File: src/rtl/rf_pkg.sv
// Constants and types shared by the register file, its decode logic and the
// write queue in front of it.
package rf_pkg;

  localparam int DATA_W   = 16;
  localparam int ADDR_W   = 4;
  localparam int NUM_REGS = 16;
  localparam int WQ_DEPTH = 4;

  typedef enum logic [1:0] {
    RUN   = 2'd0,
    DRAIN = 2'd1,
    DONE  = 2'd2
  } wq_state_t;

  typedef struct packed {
    logic [ADDR_W-1:0] addr;
    logic [DATA_W-1:0] data;
  } wq_entry_t;

endpackage

File: src/rtl/rf_write_queue_if.sv
// Valid/ready register-write request channel from the datapath to the
// write queue.
interface rf_write_queue_if #(
  parameter int DATA_W = rf_pkg::DATA_W,
  parameter int ADDR_W = rf_pkg::ADDR_W
) ();

  logic              req_valid;
  logic              req_ready;
  logic [ADDR_W-1:0] req_addr;
  logic [DATA_W-1:0] req_data;

  modport master (
    output req_valid,
    output req_addr,
    output req_data,
    input  req_ready
  );

  modport slave (
    input  req_valid,
    input  req_addr,
    input  req_data,
    output req_ready
  );

endinterface

File: src/rtl/wq_fifo.sv
// In-order storage for pending RF writes; every slot is exposed so the top
// level can run the bypass search over the live entries.
module wq_fifo
  import rf_pkg::*;
#(
  parameter int DEPTH = WQ_DEPTH
) (
  input  logic                     clk_i,
  input  logic                     rst_i,
  input  logic                     push_i,
  input  wq_entry_t                push_entry_i,
  input  logic                     pop_i,
  output wq_entry_t                head_o,
  output logic [$clog2(DEPTH)-1:0] rptr_o,
  output logic [$clog2(DEPTH):0]   count_o,
  output wq_entry_t [DEPTH-1:0]    entries_o
);

  localparam int PTR_W = $clog2(DEPTH);
  localparam int CNT_W = PTR_W + 1;
  localparam logic [PTR_W-1:0] PTR_ONE = PTR_W'(1);
  localparam logic [CNT_W-1:0] CNT_ONE = CNT_W'(1);

  wq_entry_t [DEPTH-1:0] mem_q;
  logic [PTR_W-1:0]      wptr_q, wptr_d;
  logic [PTR_W-1:0]      rptr_q, rptr_d;
  logic [CNT_W-1:0]      count_q, count_d;

  always_comb begin
    wptr_d  = wptr_q;
    rptr_d  = rptr_q;
    count_d = count_q;
    if (push_i) begin
      wptr_d = wptr_q + PTR_ONE;
    end
    if (pop_i) begin
      rptr_d = rptr_q + PTR_ONE;
    end
    case ({push_i, pop_i})
      2'b10:   count_d = count_q + CNT_ONE;
      2'b01:   count_d = count_q - CNT_ONE;
      default: count_d = count_q;
    endcase
  end

  always_ff @(posedge clk_i) begin
    if (rst_i) begin
      wptr_q  <= '0;
      rptr_q  <= '0;
      count_q <= '0;
    end else begin
      wptr_q  <= wptr_d;
      rptr_q  <= rptr_d;
      count_q <= count_d;
    end
  end

  // Slots need no reset: the count alone decides which ones are live.
  always_ff @(posedge clk_i) begin
    if (push_i) begin
      mem_q[wptr_q] <= push_entry_i;
    end
  end

  assign head_o    = (count_q != '0) ? mem_q[rptr_q] : '0;
  assign rptr_o    = rptr_q;
  assign count_o   = count_q;
  assign entries_o = mem_q;

endmodule

File: src/rtl/rf_write_queue.sv
// Buffered write front end for the 16x16 register file: queues datapath
// writes, retires one per cycle and offers a newest-first bypass lookup.
module rf_write_queue
  import rf_pkg::*;
#(
  parameter int DEPTH = WQ_DEPTH
) (
  input  logic                   clk_i,
  input  logic                   rst_i,
  rf_write_queue_if.slave        req,
  input  logic                   hold_i,
  input  logic                   drain_i,
  output logic                   done_o,
  output logic                   rf_webar_o,
  output logic [ADDR_W-1:0]      rf_wa_o,
  output logic [DATA_W-1:0]      rf_wd_o,
  input  logic [ADDR_W-1:0]      la_i,
  output logic                   lhit_o,
  output logic [DATA_W-1:0]      ldata_o,
  output logic [$clog2(DEPTH):0] count_o
);

  localparam int PTR_W = $clog2(DEPTH);
  localparam int CNT_W = PTR_W + 1;
  localparam logic [CNT_W-1:0] FULL_CNT = CNT_W'(DEPTH);

  wq_state_t             state_q, state_d;
  logic                  reqReady;
  logic                  pushEn;
  logic                  popEn;
  logic                  drainEmpty;
  wq_entry_t             pushEntry;
  wq_entry_t             headEntry;
  wq_entry_t [DEPTH-1:0] entries;
  logic [PTR_W-1:0]      rptr;
  logic [CNT_W-1:0]      fifoCount;
  logic [PTR_W-1:0]      slotIdx;

  assign pushEntry.addr = req.req_addr;
  assign pushEntry.data = req.req_data;

  assign reqReady      = (fifoCount < FULL_CNT) && (state_q == RUN) && !rst_i;
  assign req.req_ready = reqReady;
  assign pushEn        = req.req_valid && reqReady;

  // The write enable sees only registered occupancy, HOLD and reset.
  assign popEn      = (fifoCount != '0) && !hold_i && !rst_i;
  assign rf_webar_o = !popEn;

  wq_fifo #(
    .DEPTH(DEPTH)
  ) u_fifo (
    .clk_i       (clk_i),
    .rst_i       (rst_i),
    .push_i      (pushEn),
    .push_entry_i(pushEntry),
    .pop_i       (popEn),
    .head_o      (headEntry),
    .rptr_o      (rptr),
    .count_o     (fifoCount),
    .entries_o   (entries)
  );

  // Drain finishes at the edge that leaves the queue empty.
  assign drainEmpty = (fifoCount == {{(CNT_W-1){1'b0}}, popEn});

  always_comb begin
    state_d = state_q;
    case (state_q)
      RUN: begin
        if (drain_i) begin
          state_d = DRAIN;
        end
      end
      DRAIN: begin
        if (drainEmpty) begin
          state_d = DONE;
        end
      end
      DONE:    state_d = RUN;
      default: state_d = RUN;
    endcase
  end

  always_ff @(posedge clk_i) begin
    if (rst_i) begin
      state_q <= RUN;
    end else begin
      state_q <= state_d;
    end
  end

  assign done_o  = (state_q == DONE) && !rst_i;
  assign count_o = rst_i ? '0 : fifoCount;
  assign rf_wa_o = rst_i ? '0 : headEntry.addr;
  assign rf_wd_o = rst_i ? '0 : headEntry.data;

  // Walk oldest to newest so a younger match overrides an older one.
  always_comb begin
    lhit_o  = 1'b0;
    ldata_o = '0;
    slotIdx = rptr;
    for (int k = 0; k < DEPTH; k++) begin
      slotIdx = rptr + PTR_W'(k);
      if ((CNT_W'(k) < fifoCount) && (entries[slotIdx].addr == la_i)) begin
        lhit_o  = 1'b1;
        ldata_o = entries[slotIdx].data;
      end
    end
    if (rst_i) begin
      lhit_o  = 1'b0;
      ldata_o = '0;
    end
  end

endmodule

File: src/flat_wrapper.sv
// flat-port wrapper written by rule: the top's interface ports become plain ports
module rf_write_queue_flat import rf_pkg::*;
#(
  parameter int DEPTH = WQ_DEPTH
)
  (clk_i, rst_i, hold_i, drain_i, done_o, rf_webar_o, rf_wa_o, rf_wd_o, la_i, lhit_o, ldata_o, count_o, req_req_valid, req_req_addr, req_req_data, req_req_ready);
  rf_write_queue_if #(.DATA_W(DATA_W), .ADDR_W(ADDR_W)) req_i ();
  input  logic clk_i;
  input  logic rst_i;
  input  logic hold_i;
  input  logic drain_i;
  output logic done_o;
  output logic rf_webar_o;
  output logic [ADDR_W-1:0] rf_wa_o;
  output logic [DATA_W-1:0] rf_wd_o;
  input  logic [ADDR_W-1:0] la_i;
  output logic lhit_o;
  output logic [DATA_W-1:0] ldata_o;
  output logic [$clog2(DEPTH):0] count_o;
  input wire logic [$bits(req_i.req_valid)-1:0] req_req_valid;
  input wire logic [$bits(req_i.req_addr)-1:0] req_req_addr;
  input wire logic [$bits(req_i.req_data)-1:0] req_req_data;
  output wire logic [$bits(req_i.req_ready)-1:0] req_req_ready;
  assign req_i.req_valid = req_req_valid;
  assign req_i.req_addr = req_req_addr;
  assign req_i.req_data = req_req_data;
  assign req_req_ready = req_i.req_ready;
  rf_write_queue #(.DEPTH(DEPTH)) u_core (.clk_i(clk_i), .rst_i(rst_i), .req(req_i), .hold_i(hold_i), .drain_i(drain_i), .done_o(done_o), .rf_webar_o(rf_webar_o), .rf_wa_o(rf_wa_o), .rf_wd_o(rf_wd_o), .la_i(la_i), .lhit_o(lhit_o), .ldata_o(ldata_o), .count_o(count_o));
endmodule
File: config.mk
export PLATFORM = asap7
export DESIGN_NAME = rf_write_queue_flat
export DESIGN_NICKNAME = d
export VERILOG_FILES = /design/src/rtl/rf_pkg.sv /design/src/rtl/rf_write_queue_if.sv /design/src/rtl/wq_fifo.sv /design/src/rtl/rf_write_queue.sv /design/src/flat_wrapper.sv
export SDC_FILE = /design/constraint.sdc
export NUM_CORES = 1
export LEC_CHECK = 0
export ABC_AREA = 1
export BUFFER_PORTS_ARGS = -buffer_cell BUFx2_ASAP7_75t_R
export CAP_MARGIN = 20
export CORE_ASPECT_RATIO = 1.75
export CORE_MARGIN = 1.2
export CORE_UTILIZATION = 60
export CORNER = WC
export CTS_CLUSTER_DIAMETER = 20
export DETAILED_ROUTE_END_ITERATION = 6
export GPL_TIMING_DRIVEN = 0
export PLACE_DENSITY = 0.82
export SYNTH_ARGS = -nofsm -noshare
export SYNTH_HDL_FRONTEND = slang
export SYNTH_SLANG_ARGS = --single-unit
File: constraint.sdc
# times in ps, capacitances in fF
create_clock -name clk_i -period 870 [get_ports clk_i]
set_input_delay 174 -clock clk_i [delete_from_list [all_inputs] [get_ports clk_i]]
set_output_delay 174 -clock clk_i [all_outputs]
set_load 2 [all_outputs]
[After elaboration in Yosys (flattened, before gate mapping)]
Index checks and enable logic that the tools add are counted.
Word-level totals
  register bits: 89
  bits of input ports: 29
  output and inout port bits: 43
  word-level logic and storage cells: 87
Operators by class
  $add $sub $neg: 6
  order comparisons: 11
  equal/unequal tests: 11
  multiplexer cells: 29
  reduce and logical (&&, ||, !) cells: 18
Operators by type and width (number)
  20-bit binary-select mux with 2-bit select: 4
  20-bit two-way mux: 6
  16-bit two-way mux: 6
  80-bit bitwise mux: 1
  20-bit demux with 2-bit select: 1
  4-bit == test: 4
  2-bit by 3-bit < comparator with 1-bit output (second input constant): 5
  1-bit logical AND: 11
  1-bit by 3-bit < comparator with 1-bit output (first input constant): 2
  2-bit by 3-bit < comparator with 1-bit output (first input constant): 2
  3-bit one-hot mux with 2 select lines: 1
  1-bit two-way mux: 5
  2-bit by 1-bit adder with 2-bit output (second input constant): 2
  2-bit adder (second input constant): 2
  2-bit by 1-bit == test with 1-bit output (second input constant): 2
  2-bit == test (second input constant): 2
  2-bit two-way mux: 2
  4-bit two-way mux: 1
  2-bit one-hot mux with 2 select lines: 1
  3-bit by 1-bit adder with 3-bit output (second input constant): 1
  3-bit by 1-bit == test with 1-bit output: 1
  1-bit zero test: 3
  3-bit < comparator (second input constant): 1
  3-bit two-way mux: 1
  other kinds (8): 8

[Longest topological paths before layout]
Gate-level depths: netlist of run 1.
  depth in word-level cells: 9
  mapped depth: 14
  gate-level depth less buffers: 12

[Hierarchy]
From an unflattened synthesis of run 1, not the netlist that was laid out.
Unflattened totals
  cell total of the unflattened synthesis: 1134
  area total of the unflattened synthesis: 122.282 um^2
Modules (own cells, without submodules)
  rf_write_queue: times used 1, cells each 634, area each 62.927 um^2, seq. area each 0.583 um^2
  wq_fifo: times used 1, cells each 500, area each 59.355 um^2, seq. area each 25.369 um^2

[Worst setup path after synthesis of run 1]
OpenSTA, ideal clock, no wires.
  kind: input port to output port
  start: input port la_i[0]
  end: output port ldata_o[6]
  arrival: 519.6 ps
  required time: 696.0 ps
  setup slack: 176.4 ps
  stages on the path: 11
  buffers on the path: 2
  path through: BUFx2 -> INVx1 -> AOI21x1 -> NOR2x1 -> NOR2x1 -> AND2x2 -> BUFx6f -> NAND2x1 -> NAND2x1 -> NAND2x1 -> AOI21x1
On the way
  longest elaborated chain between the ends: 7
  elaborated cells on any way between the ends: 13
  classes of those cells: eq/ne: 4; mux: 5; reduce/logical: 4
RTL lines
  start, declared: RTL line flat_wrapper.sv:16  | input logic [ADDR_W-1:0] la_i;
  4-bit == test: RTL line rf_write_queue.sv:105  | if ((CNT_W'(k) < fifoCount) && (entries[slotIdx].addr == la_i)) begin
  1-bit logical AND: RTL line rf_write_queue.sv:105
  16-bit two-way mux (3 in series): RTL line rf_write_queue.sv:105
  16-bit two-way mux *: RTL line rf_write_queue.sv:105
  16-bit two-way mux *: RTL line rf_write_queue.sv:110  | if (rst_i) begin
  end, declared: RTL line flat_wrapper.sv:18  | output logic [DATA_W-1:0] ldata_o;
Mark *: on every way between the ends. The rest lies on a longest branch, timed or not.

[Final worst setup path of run 1]
  start: register u_core.u_fifo.rptr_q[0], in the netlist u_core.u_fifo.rptr_o[0]
  end: output port ldata_o[15]
On the way
  longest elaborated chain between the ends: 9
  elaborated cells on any way between the ends: 24
  classes of those cells: add/sub: 3; eq/ne: 4; mux: 13; reduce/logical: 4
RTL lines
  start, declared: RTL line wq_fifo.sv:26  | logic [PTR_W-1:0] rptr_q, rptr_d;
  start signal, assigned: RTL line wq_fifo.sv:53  | rptr_q <= rptr_d;
  2-bit by 1-bit adder with 2-bit output or 20-bit binary-select mux with 2-bit select (tied branches): RTL line rf_write_queue.sv:104, rf_write_queue.sv:105, rf_write_queue.sv:107
  20-bit binary-select mux with 2-bit select or 20-bit two-way mux (tied branches): RTL line rf_write_queue.sv:105, rf_write_queue.sv:107
  20-bit two-way mux (implied by the code) or 4-bit == test (tied branches): RTL line rf_write_queue.sv:105
  4-bit == test or 1-bit logical AND (tied branches): RTL line rf_write_queue.sv:105
  1-bit logical AND or 16-bit two-way mux (tied branches): RTL line rf_write_queue.sv:105
  16-bit two-way mux (2 in series): RTL line rf_write_queue.sv:105
  16-bit two-way mux *: RTL line rf_write_queue.sv:105
  16-bit two-way mux *: RTL line rf_write_queue.sv:110
Mark *: on every way between the ends. The rest lies on a longest branch, timed or not. The select of a mux whose other input is x is not followed.

==> flow_summary.ini, run 1 <==
[outcome]
outcome = completed

[logic_synthesis]
syn-num-nets = 979
yosys.area.top_type = DFFHQNx1
ys_seq_area_share_pct = 24.3
yosysTopAreaCellShare_pct = 24.3
syn_area_per_cell_um2 = 0.112
postSynthCellCount = 950
synth.area.top_cells = DFFHQNx1, AO21x1, NOR2x1
yosysWarnings = 1
syn_area_um2 = 107
synth_cell_type_count = 30
ys_ff_latch = 89

[worst_setup_path]
rrSetupSlack_ps = 348
cp_max_fo = 10
cp_cell_sequence = BUFx12f -> XOR2x2 -> BUFx6f -> NAND2x1 -> NAND2x1 -> AO21x1 -> NOR3x2 -> NAND2x2 -> BUFx2 -> OAI21x1 -> AOI21x1 -> BUFx2
r2r-start = u_core.u_fifo.count_o[2]
critPathCapture = ldata_o[15]
crit_slowest_cell = DFFHQNx1
crit_start = u_core.u_fifo.rptr_o[0]
critPathMaxStageDelay_ps = 107
cp.required_ps = 696
worstSetupEndpointType = output port
cp_data_arrival_time_ps = 676
worstRegToRegCells = 8
start_kind = flop
critPathKind = reg -> out
r2r_end = u_core.u_fifo.entries_o[63]

[final_layout]
fillers = 1050
design_area_um2 = 119
nets = 1064
multi_input_area_um2 = 72.8
final-seq-area_um2 = 26.0
final_layout_size_suffix_gt1_share_pct = 30.9
area_growth_pct = 11.4
diodes = 0

[cts]
ctsHoldBuffers = 0
cts_made_buffers = 9
cts_tree = built
clockBufferDepth = 2
cts.clk_slew.worst_paths_ps = 43
ctsHtreeMaxLevel = 3
cts_sinks = 89
clock_latency_ps = 98
root_buffer = BUFx4

[route]
num_vias = 8257
first_pass_iters = 4
drt-wirelength-per-cell_um = 2.22
drcViolationCount = 0
drt-vias-per-instance = 7.08
drt-initial-drc-count = 122
ant_nets = 0
routed_wl_um = 2600

[min_path]
hp-class = in -> reg
hold_depth = 2

[place]
io_buffers = 68
postPlaceCellArea_um2 = 115
dp_slack_ps = 89.9
dpl.hpwl_um = 2090
place.gp.congestion = 0.643

[timing]
hold_violations = 0
fin_worst_skew_ps = 8.37
final-max-slew-violation-count = 0
setup_viol = 0
finalWorstSetupSlack_ps = 19.7
max_slew.worst_pin.slew_ps = 117
hold_ws_ps = 93.0
post-route-period-util_pct = 97.7
max_clock_freq_mhz = 1180
min_period_ps = 850
slew_headroom_pct = 63.4

[floorplanning]
core-area_um2 = 173
die-area_um2 = 250
rows = 64
die_w_um = 12.5
die_y_um = 20.0
initial_core_util_pct = 61.8
io_pins = 72

[grt]
grt_pass1_wl_um = 3970
gr-total-overflow = 0
grt_max_degree = 20
grt_use_total_pct = 12.7
grt_pass1_vias = 7924

[power_and_ir_drop]
p_leak_nw = 1510
powerDensity_mw_per_mm2 = 3950
power_mw = 0.470
ir_drop_mv = 1.75

[flow_run]
cap_violations = 0
registers in the layout, indices dropped and copies added (netlist names):
name / count
u_core.state_q: 2
u_core.u_fifo.wptr_q: 2
u_core.u_fifo.count_o: 3
u_core.u_fifo.entries_o: 80
u_core.u_fifo.rptr_o: 2
critical path: cells and delay by family (launching register included):
family	cells	cell delay [ps]
XOR/XNOR	1	73
AO/OA/AOI/OAI	3	95
AND/OR/NAND/NOR	4	127
flip-flops	1	107
buffers and inverters	4	171
metal layers:
layer / wire, µm / track usage, %
M6: 0 / 0
M3: 1490 / 30.2
M7: 0 / 0
M2: 800 / 23.6
M5: 113 / 4.31
M4: 189 / 1.89
synthesized netlist by cell type:
master and count:
AND2x2 117, AND3x1 11, AND4x1 2, AO21x1 170
AOI21x1 87, AOI22x1 15, BUFx12f 2, BUFx2 55
BUFx3 5, BUFx4f 1, BUFx6f 7, DFFHQNx1 89
INVx1 44, INVx2 2, INVx3 1, NAND2x1 86
NAND2x2 4, NAND3x1 11, NAND3x2 1, NOR2x1 164
NOR2x2 1, NOR3x1 1, NOR3x2 2, OA211x2 2
OA21x2 14, OAI21x1 41, OR2x2 2, OR3x1 3
XNOR2x2 1, XOR2x2 9
repair_timing:
| item | 4_1_cts | 5_1_grt |
|---|---|---|
| endpoints found under the hold margin | 0 | 0 |
| pin swaps | 6 | 1 |
| gates resized for setup | 5 | 10 |
| setup endpoints to repair | 16 | 15 |
| setup buffers | 5 | 2 |
how the worst min path moves through the flow:
stage / from / to
floorplan: u_core.state_q[1] / u_core.state_q[1]
global placement: u_core.state_q[1] / u_core.state_q[1]
detailed placement: u_core.state_q[1] / u_core.state_q[1]
CTS: rst_i / u_core.state_q[0]
global route: rst_i / u_core.state_q[0]
finish: rst_i / u_core.state_q[0]
layout by cell type (no fill, tap or decap), types with 4 or more instances in the layout:
| cell | synthesis | final |
|---|---|---|
| XOR2x2 | 9 | 9 |
| NAND3x1 | 11 | 11 |
| BUFx2 | 55 | 123 |
| NAND2x1 | 86 | 83 |
| DFFHQNx1 | 89 | 89 |
| AOI22x1 | 15 | 15 |
| NOR2x1 | 164 | 162 |
| AO21x1 | 170 | 170 |
| AOI21x1 | 87 | 87 |
| AND3x1 | 11 | 11 |
| OA21x2 | 14 | 14 |
| OAI21x1 | 41 | 41 |
| AND2x2 | 117 | 116 |
| BUFx3 | 5 | 8 |
| INVx1 | 44 | 43 |
| BUFx4 | 0 | 9 |
| BUFx6f | 7 | 7 |
| BUFx4f | 1 | 4 |
| NAND2x2 | 4 | 7 |
cells by family (layout without fill, tap and decap cells):
| kind of cell | count (synthesis) | count (layout) | share of synthesized area (%) |
|---|---|---|---|
| compound gates | 329 | 329 | 31.5 |
| xor+xnor | 10 | 10 | 1.50 |
| buf+inv | 117 | 206 | 7.71 |
| flops | 89 | 89 | 24.3 |
| simple gates | 405 | 405 | 34.9 |
metrics by stage:
step                      utilization, %  setup TNS [ps]  std cells
after floorplan                        -               0        950
after global placement              66.8               0       1146
after detailed placement            66.8               0       1146
after CTS                           68.4           -4.76       1165
after global routing                68.8           -1.47       1167
final                               68.8               0       1167
where the power goes:
part	switching, mW	leakage, nW	total [mW]	internal [mW]
Sequential	0.0267	279	0.164	0.137
Clock	0.0328	42.9	0.0716	0.0387
Combinational	0.120	1190	0.234	0.113
final cells by class:
type	count	area share, %
Multi-Input combinational cell	744	61.3
Sequential cell	89	21.8
Buffer	69	5.25
Timing Repair Buffer	75	4.70
Tap cell	128	3.14
Inverter	47	1.83
Clock buffer	13	1.78
Clock inverter	2	0.123
Note: power is estimated with default switching activity, not from simulation.
==> run 2, diff against run 1 <==
--- a/config.mk
+++ b/config.mk
@@ -10,12 +10,12 @@
 export CAP_MARGIN = 20
 export CORE_ASPECT_RATIO = 1.75
 export CORE_MARGIN = 1.2
-export CORE_UTILIZATION = 60
+export CORE_UTILIZATION = 50
 export CORNER = WC
 export CTS_CLUSTER_DIAMETER = 20
 export DETAILED_ROUTE_END_ITERATION = 6
 export GPL_TIMING_DRIVEN = 0
-export PLACE_DENSITY = 0.82
+export PLACE_DENSITY = 0.71
 export SYNTH_ARGS = -nofsm -noshare
 export SYNTH_HDL_FRONTEND = slang
 export SYNTH_SLANG_ARGS = --single-unit
==> flow_summary.ini, run 2 (synthesis results as in run 1) <==
[floorplanning]
rows = 71
io_pins = 72
die_y_um = 21.7
die-area_um2 = 292
initial_core_util_pct = 50.8
die_w_um = 13.4
core-area_um2 = 210

[timing]
max_clock_freq_mhz = 1180
rsz0062_at_grt = yes
hold_ws_ps = 88.6
min_period_ps = 845
setup_viol = 0
fin_worst_skew_ps = 8.38
finalWorstSetupSlack_ps = 25.1
final-max-slew-violation-count = 0
post-route-period-util_pct = 97.1
hold_violations = 0
slew_headroom_pct = 62.2
setup-tns-final_ps = 0
max_slew.worst_pin.slew_ps = 121

[grt]
grt_max_degree = 16
gr-total-overflow = 0
grt_pass1_wl_um = 4020
grt_pass1_vias = 7830
grt_use_total_pct = 11.1

[route]
drcViolationCount = 0
drt-wirelength-per-cell_um = 2.22
num_vias = 8104
drt-initial-drc-count = 108
routed_wl_um = 2650
ant_nets = 0
drt-vias-per-instance = 6.79
first_pass_iters = 4

[power_and_ir_drop]
powerDensity_mw_per_mm2 = 3900
p_leak_nw = 1540
ir_drop_mv = 1.56
pwr-share-comb_pct = 50.2
switching_power_mw = 0.181
seqPwrFrac_pct = 34.6
power.internal_mw = 0.286
clkPwrFrac_pct = 15.2
switching_share_pct = 38.6

[worst_setup_path]
start_kind = flop
r2r_end = u_core.u_fifo.entries_o[62]
r2r-start = u_core.u_fifo.count_o[2]
critPathMaxStageDelay_ps = 106
cp.required_ps = 696
critPathKind = reg -> out
worstSetupPathDepth = 14
cp_top_family = buffers and inverters
worstSetupEndpointType = output port
crit_start = u_core.u_fifo.rptr_o[0]
cp_data_arrival_time_ps = 671
critPathBufInv = 5
cpMostUsedCell = AOI21x1
cp_cell_sequence = BUFx12f -> BUFx4f -> NAND2x1 -> AO21x1 -> AOI21x1 -> OAI21x1 -> NOR2x1 -> NAND2x2 -> INVx5 -> BUFx6f -> AOI21x1 -> NAND2x1 -> AOI21x1 -> BUFx2
cp_max_fo = 10
worstRegToRegCells = 8
rrSetupSlack_ps = 339
crit_slowest_cell = DFFHQNx1
critPathCapture = ldata_o[11]

[final_layout]
final_layout_size_suffix_gt1_share_pct = 31.6
largest_reg_flops = 80
fillers = 1306
final_cell_mix = AO21x1, NOR2x1, BUFx2, AND2x2, DFFHQNx1
area_growth_pct = 12.6
nets = 1077
multi_input_area_um2 = 72.7
final-seq-area_um2 = 26.0
diodes = 0
fin_cells = 1194
final_common_cell = AO21x1
design_area_um2 = 120

[cts]
ctsHoldBuffers = 0
cts.clk_slew.worst_paths_ps = 45
cts_sinks = 89
clockBufferDepth = 2
clock_latency_ps = 102
ctsHtreeMaxLevel = 3
cts_made_buffers = 9
root_buffer = BUFx4
cts_tree = built

[place]
dp_slack_ps = 87.6
place.gp.congestion = 0.653
dp.cells = 1160
io_buffers = 68
dpl.hpwl_um = 2180
postPlaceCellArea_um2 = 116

[flow_run]
cap_violations = 0

[outcome]
outcome = completed

[min_path]
hp-class = in -> reg
-- run 2: changes by cell type in the layout (fill, tap and decap cells not counted) --
| cell | before | now |
|---|---|---|
| NAND2x2 | 7 | 5 |
| NAND2x1 | 83 | 85 |
| INVx5 | 1 | 2 |
| INVx6 | 0 | 2 |
| BUFx2 | 123 | 132 |
| BUFx3 | 8 | 10 |
| INVx3 | 3 | 1 |
| BUFx6f | 7 | 8 |
| BUFx10 | 1 | 0 |
| BUFx4f | 4 | 5 |
-- run 2: worst min-delay path by stage --
stage / start / end / slack [ps] / cells after the start
after floorplan: u_core.state_q[1] / u_core.state_q[1] / 94 / 1
after global placement: u_core.state_q[1] / u_core.state_q[1] / 99 / 1
after detailed placement: u_core.state_q[1] / u_core.state_q[1] / 98 / 1
after CTS: rst_i / u_core.state_q[0] / 86 / 2
after global routing: rst_i / u_core.state_q[0] / 81 / 2
final: rst_i / u_core.state_q[0] / 89 / 2
-- run 2: timing repair --
item	CTS	global route
setup buffers	7	11
endpoints found under the setup margin	16	17
pin swaps	4	2
gates resized for setup	6	13
gates cloned	0	1
-- run 2: per-layer routing --
metal | vias up | global-route usage [%] | part of all wire [%] | wire length (µm)
M1 | 3307 | - | - | -
M2 | 4375 | 20.2 | 31 | 834
M3 | 334 | 26.9 | 58 | 1550
M4 | 86 | 1.84 | 6.3 | 166
M5 | 2 | 3.61 | 3.8 | 101
M6 | 0 | 0 | 0 | 0
M7 | - | 0 | 0 | 0
-- run 2: final cells by class --
cell class	count	area share [%]
clock inverter	3	0.279
sequential	89	21.6
buffer	70	5.31
multi-input combinational	744	60.5
clock buffer	12	1.55
timing repair buffer	87	5.47
tap	142	3.45
inverter	47	1.81
-- run 2: power by group through the flow --
| stage | sequential, mW | combinational, mW | clock [mW] |
|---|---|---|---|
| floorplan | 0.163 | 0.203 | 0 |
| global placement | 0.166 | 0.228 | 0 |
| detailed placement | 0.166 | 0.230 | 0 |
| CTS | 0.162 | 0.233 | 0.0717 |
| global route | 0.164 | 0.246 | 0.0747 |
| finish | 0.162 | 0.235 | 0.0711 |
-- run 2: stage by stage --
step,power [mW],util (%)
6_report,0.468,57.2
5_1_grt,0.485,57.2
3_3_place_gp,0.394,55.1
2_1_floorplan,0.366,-
3_5_place_dp,0.396,55.1
4_1_cts,0.466,56.6
==> run 3, diff against run 2 <==
--- a/config.mk
+++ b/config.mk
@@ -15,7 +15,7 @@
 export CTS_CLUSTER_DIAMETER = 20
 export DETAILED_ROUTE_END_ITERATION = 6
 export GPL_TIMING_DRIVEN = 0
-export PLACE_DENSITY = 0.71
+export PLACE_DENSITY = 0.79
 export SYNTH_ARGS = -nofsm -noshare
 export SYNTH_HDL_FRONTEND = slang
 export SYNTH_SLANG_ARGS = --single-unit
==> flow_summary.ini, run 3 (synthesis results as in run 1) <==
[outcome]
outcome = completed

[floorplanning]
die-area_um2 = 292
rows = 71
core-area_um2 = 210
initial_core_util_pct = 50.8
die_y_um = 21.7
die_w_um = 13.4
io_pins = 72

[power_and_ir_drop]
ir_drop_mv = 1.58
powerDensity_mw_per_mm2 = 3880
p_leak_nw = 1540

[timing]
post-route-period-util_pct = 98.3
setup_viol = 0
slew_headroom_pct = 63.7
max_slew.worst_pin.slew_ps = 116
rsz0062_at_grt = yes
fin_worst_skew_ps = 7.90
hold_violations = 0
final-max-slew-violation-count = 0
max_clock_freq_mhz = 1170
min_period_ps = 855

[worst_setup_path]
worstSetupEndpointType = output port
start_kind = flop
cp_data_arrival_time_ps = 681
rrSetupSlack_ps = 349
cp.required_ps = 696
cp_max_fo = 10
critPathKind = reg -> out

[grt]
grt_pass1_vias = 7784
gr-total-overflow = 0
grt_pass1_wl_um = 3990
grt_max_degree = 17
grt_use_total_pct = 10.9

[cts]
cts_sinks = 89
cts_made_buffers = 9
cts_tree = built
ctsHoldBuffers = 0
cts.clk_slew.worst_paths_ps = 45
ctsHtreeMaxLevel = 3
clock_latency_ps = 101
root_buffer = BUFx4
clockBufferDepth = 2

[place]
postPlaceCellArea_um2 = 116
dpl.hpwl_um = 2120
place.gp.congestion = 0.625
io_buffers = 68

[final_layout]
final_common_cell = AO21x1
largest_reg_flops = 80
final_layout_size_suffix_gt1_share_pct = 31.8
diodes = 0
design_area_um2 = 121
fillers = 1205
final-seq-area_um2 = 26.0
multi_input_area_um2 = 73.0
nets = 1079
area_growth_pct = 13.0
final_util_pct = 57.4
final_cell_mix = AO21x1, NOR2x1, BUFx2, AND2x2, DFFHQNx1

[route]
drcViolationCount = 0
first_pass_iters = 4
drt-initial-drc-count = 206
num_vias = 8132
ant_nets = 0
drt-wirelength-per-cell_um = 2.20
routed_wl_um = 2640
drt-vias-per-instance = 6.79

[min_path]
hp-class = in -> reg

[flow_run]
cap_violations = 0
## run 3: critical path: stages (launching register included)
cell and delay [ps]:
DFFHQNx1 110, BUFx12 55, BUFx4f 45, BUFx6f 41, NOR2x1 20, OAI21x1 35, AOI21x1 22, NOR2x1 25
NOR2x1 29, NAND3x2 37, BUFx6f 43, NOR2x1 24, OAI21x1 23, AOI21x1 21, BUFx2 40
## run 3: power by group
part | switching [mW] | internal, mW
clock network | 0.0362 | 0.0319
registers | 0.0257 | 0.136
logic | 0.121 | 0.115
## run 3: metal layers
layer	routed length, µm	share of wire [%]	global-route usage, %	up-vias
M1	-	-	-	3312
M2	803	30	19.3	4353
M3	1530	58	26.5	381
M4	179	6.8	1.84	86
M5	119	4.5	4.23	0
M6	0	0	0	0
M7	0	0	0	-
## run 3: cell type report
type | instances | share of cell area, %
Buffer | 70 | 5.24
Clock buffer | 12 | 1.39
Clock inverter | 4 | 0.568
Inverter | 47 | 1.80
Multi-Input combinational cell | 745 | 60.5
Sequential cell | 89 | 21.5
Tap cell | 142 | 3.43
Timing Repair Buffer | 88 | 5.53
## run 3: path summary, 6_finish.rpt
check,to,start,depth (start not counted)
min reg2reg,u_core.state_q[1],u_core.state_q[1],1
min,u_core.state_q[0],rst_i,2
max,ldata_o[3],u_core.u_fifo.rptr_o[0],14
max reg2reg,u_core.u_fifo.entries_o[63],u_core.u_fifo.count_o[2],8
## run 3: stage by stage
| step | total power [mW] | setup TNS, ps | hold WS [ps] | std cells | setup slack, ps |
|---|---|---|---|---|---|
| after CTS | 0.463 | 0 | 86.7 | 1186 | 2.42 |
| after global placement | 0.393 | 0 | 98.8 | 1160 | 88.4 |
| final | 0.468 | 0 | 88.2 | 1197 | 14.9 |
| after global routing | 0.483 | -22.6 | 85.0 | 1197 | -5.36 |
| after detailed placement | 0.396 | 0 | 98.5 | 1160 | 87.9 |
| after floorplan | 0.366 | 0 | 94.1 | 950 | 176 |
## run 3: repair_timing
action / 4_1_cts / 5_1_grt
gates cloned: 2 / 1
gates resized for setup: 9 / 22
endpoints found under the setup margin: 16 / 17
pin swaps: 6 / 4
hold endpoints to repair: 0 / 0
setup buffers: 8 / 10
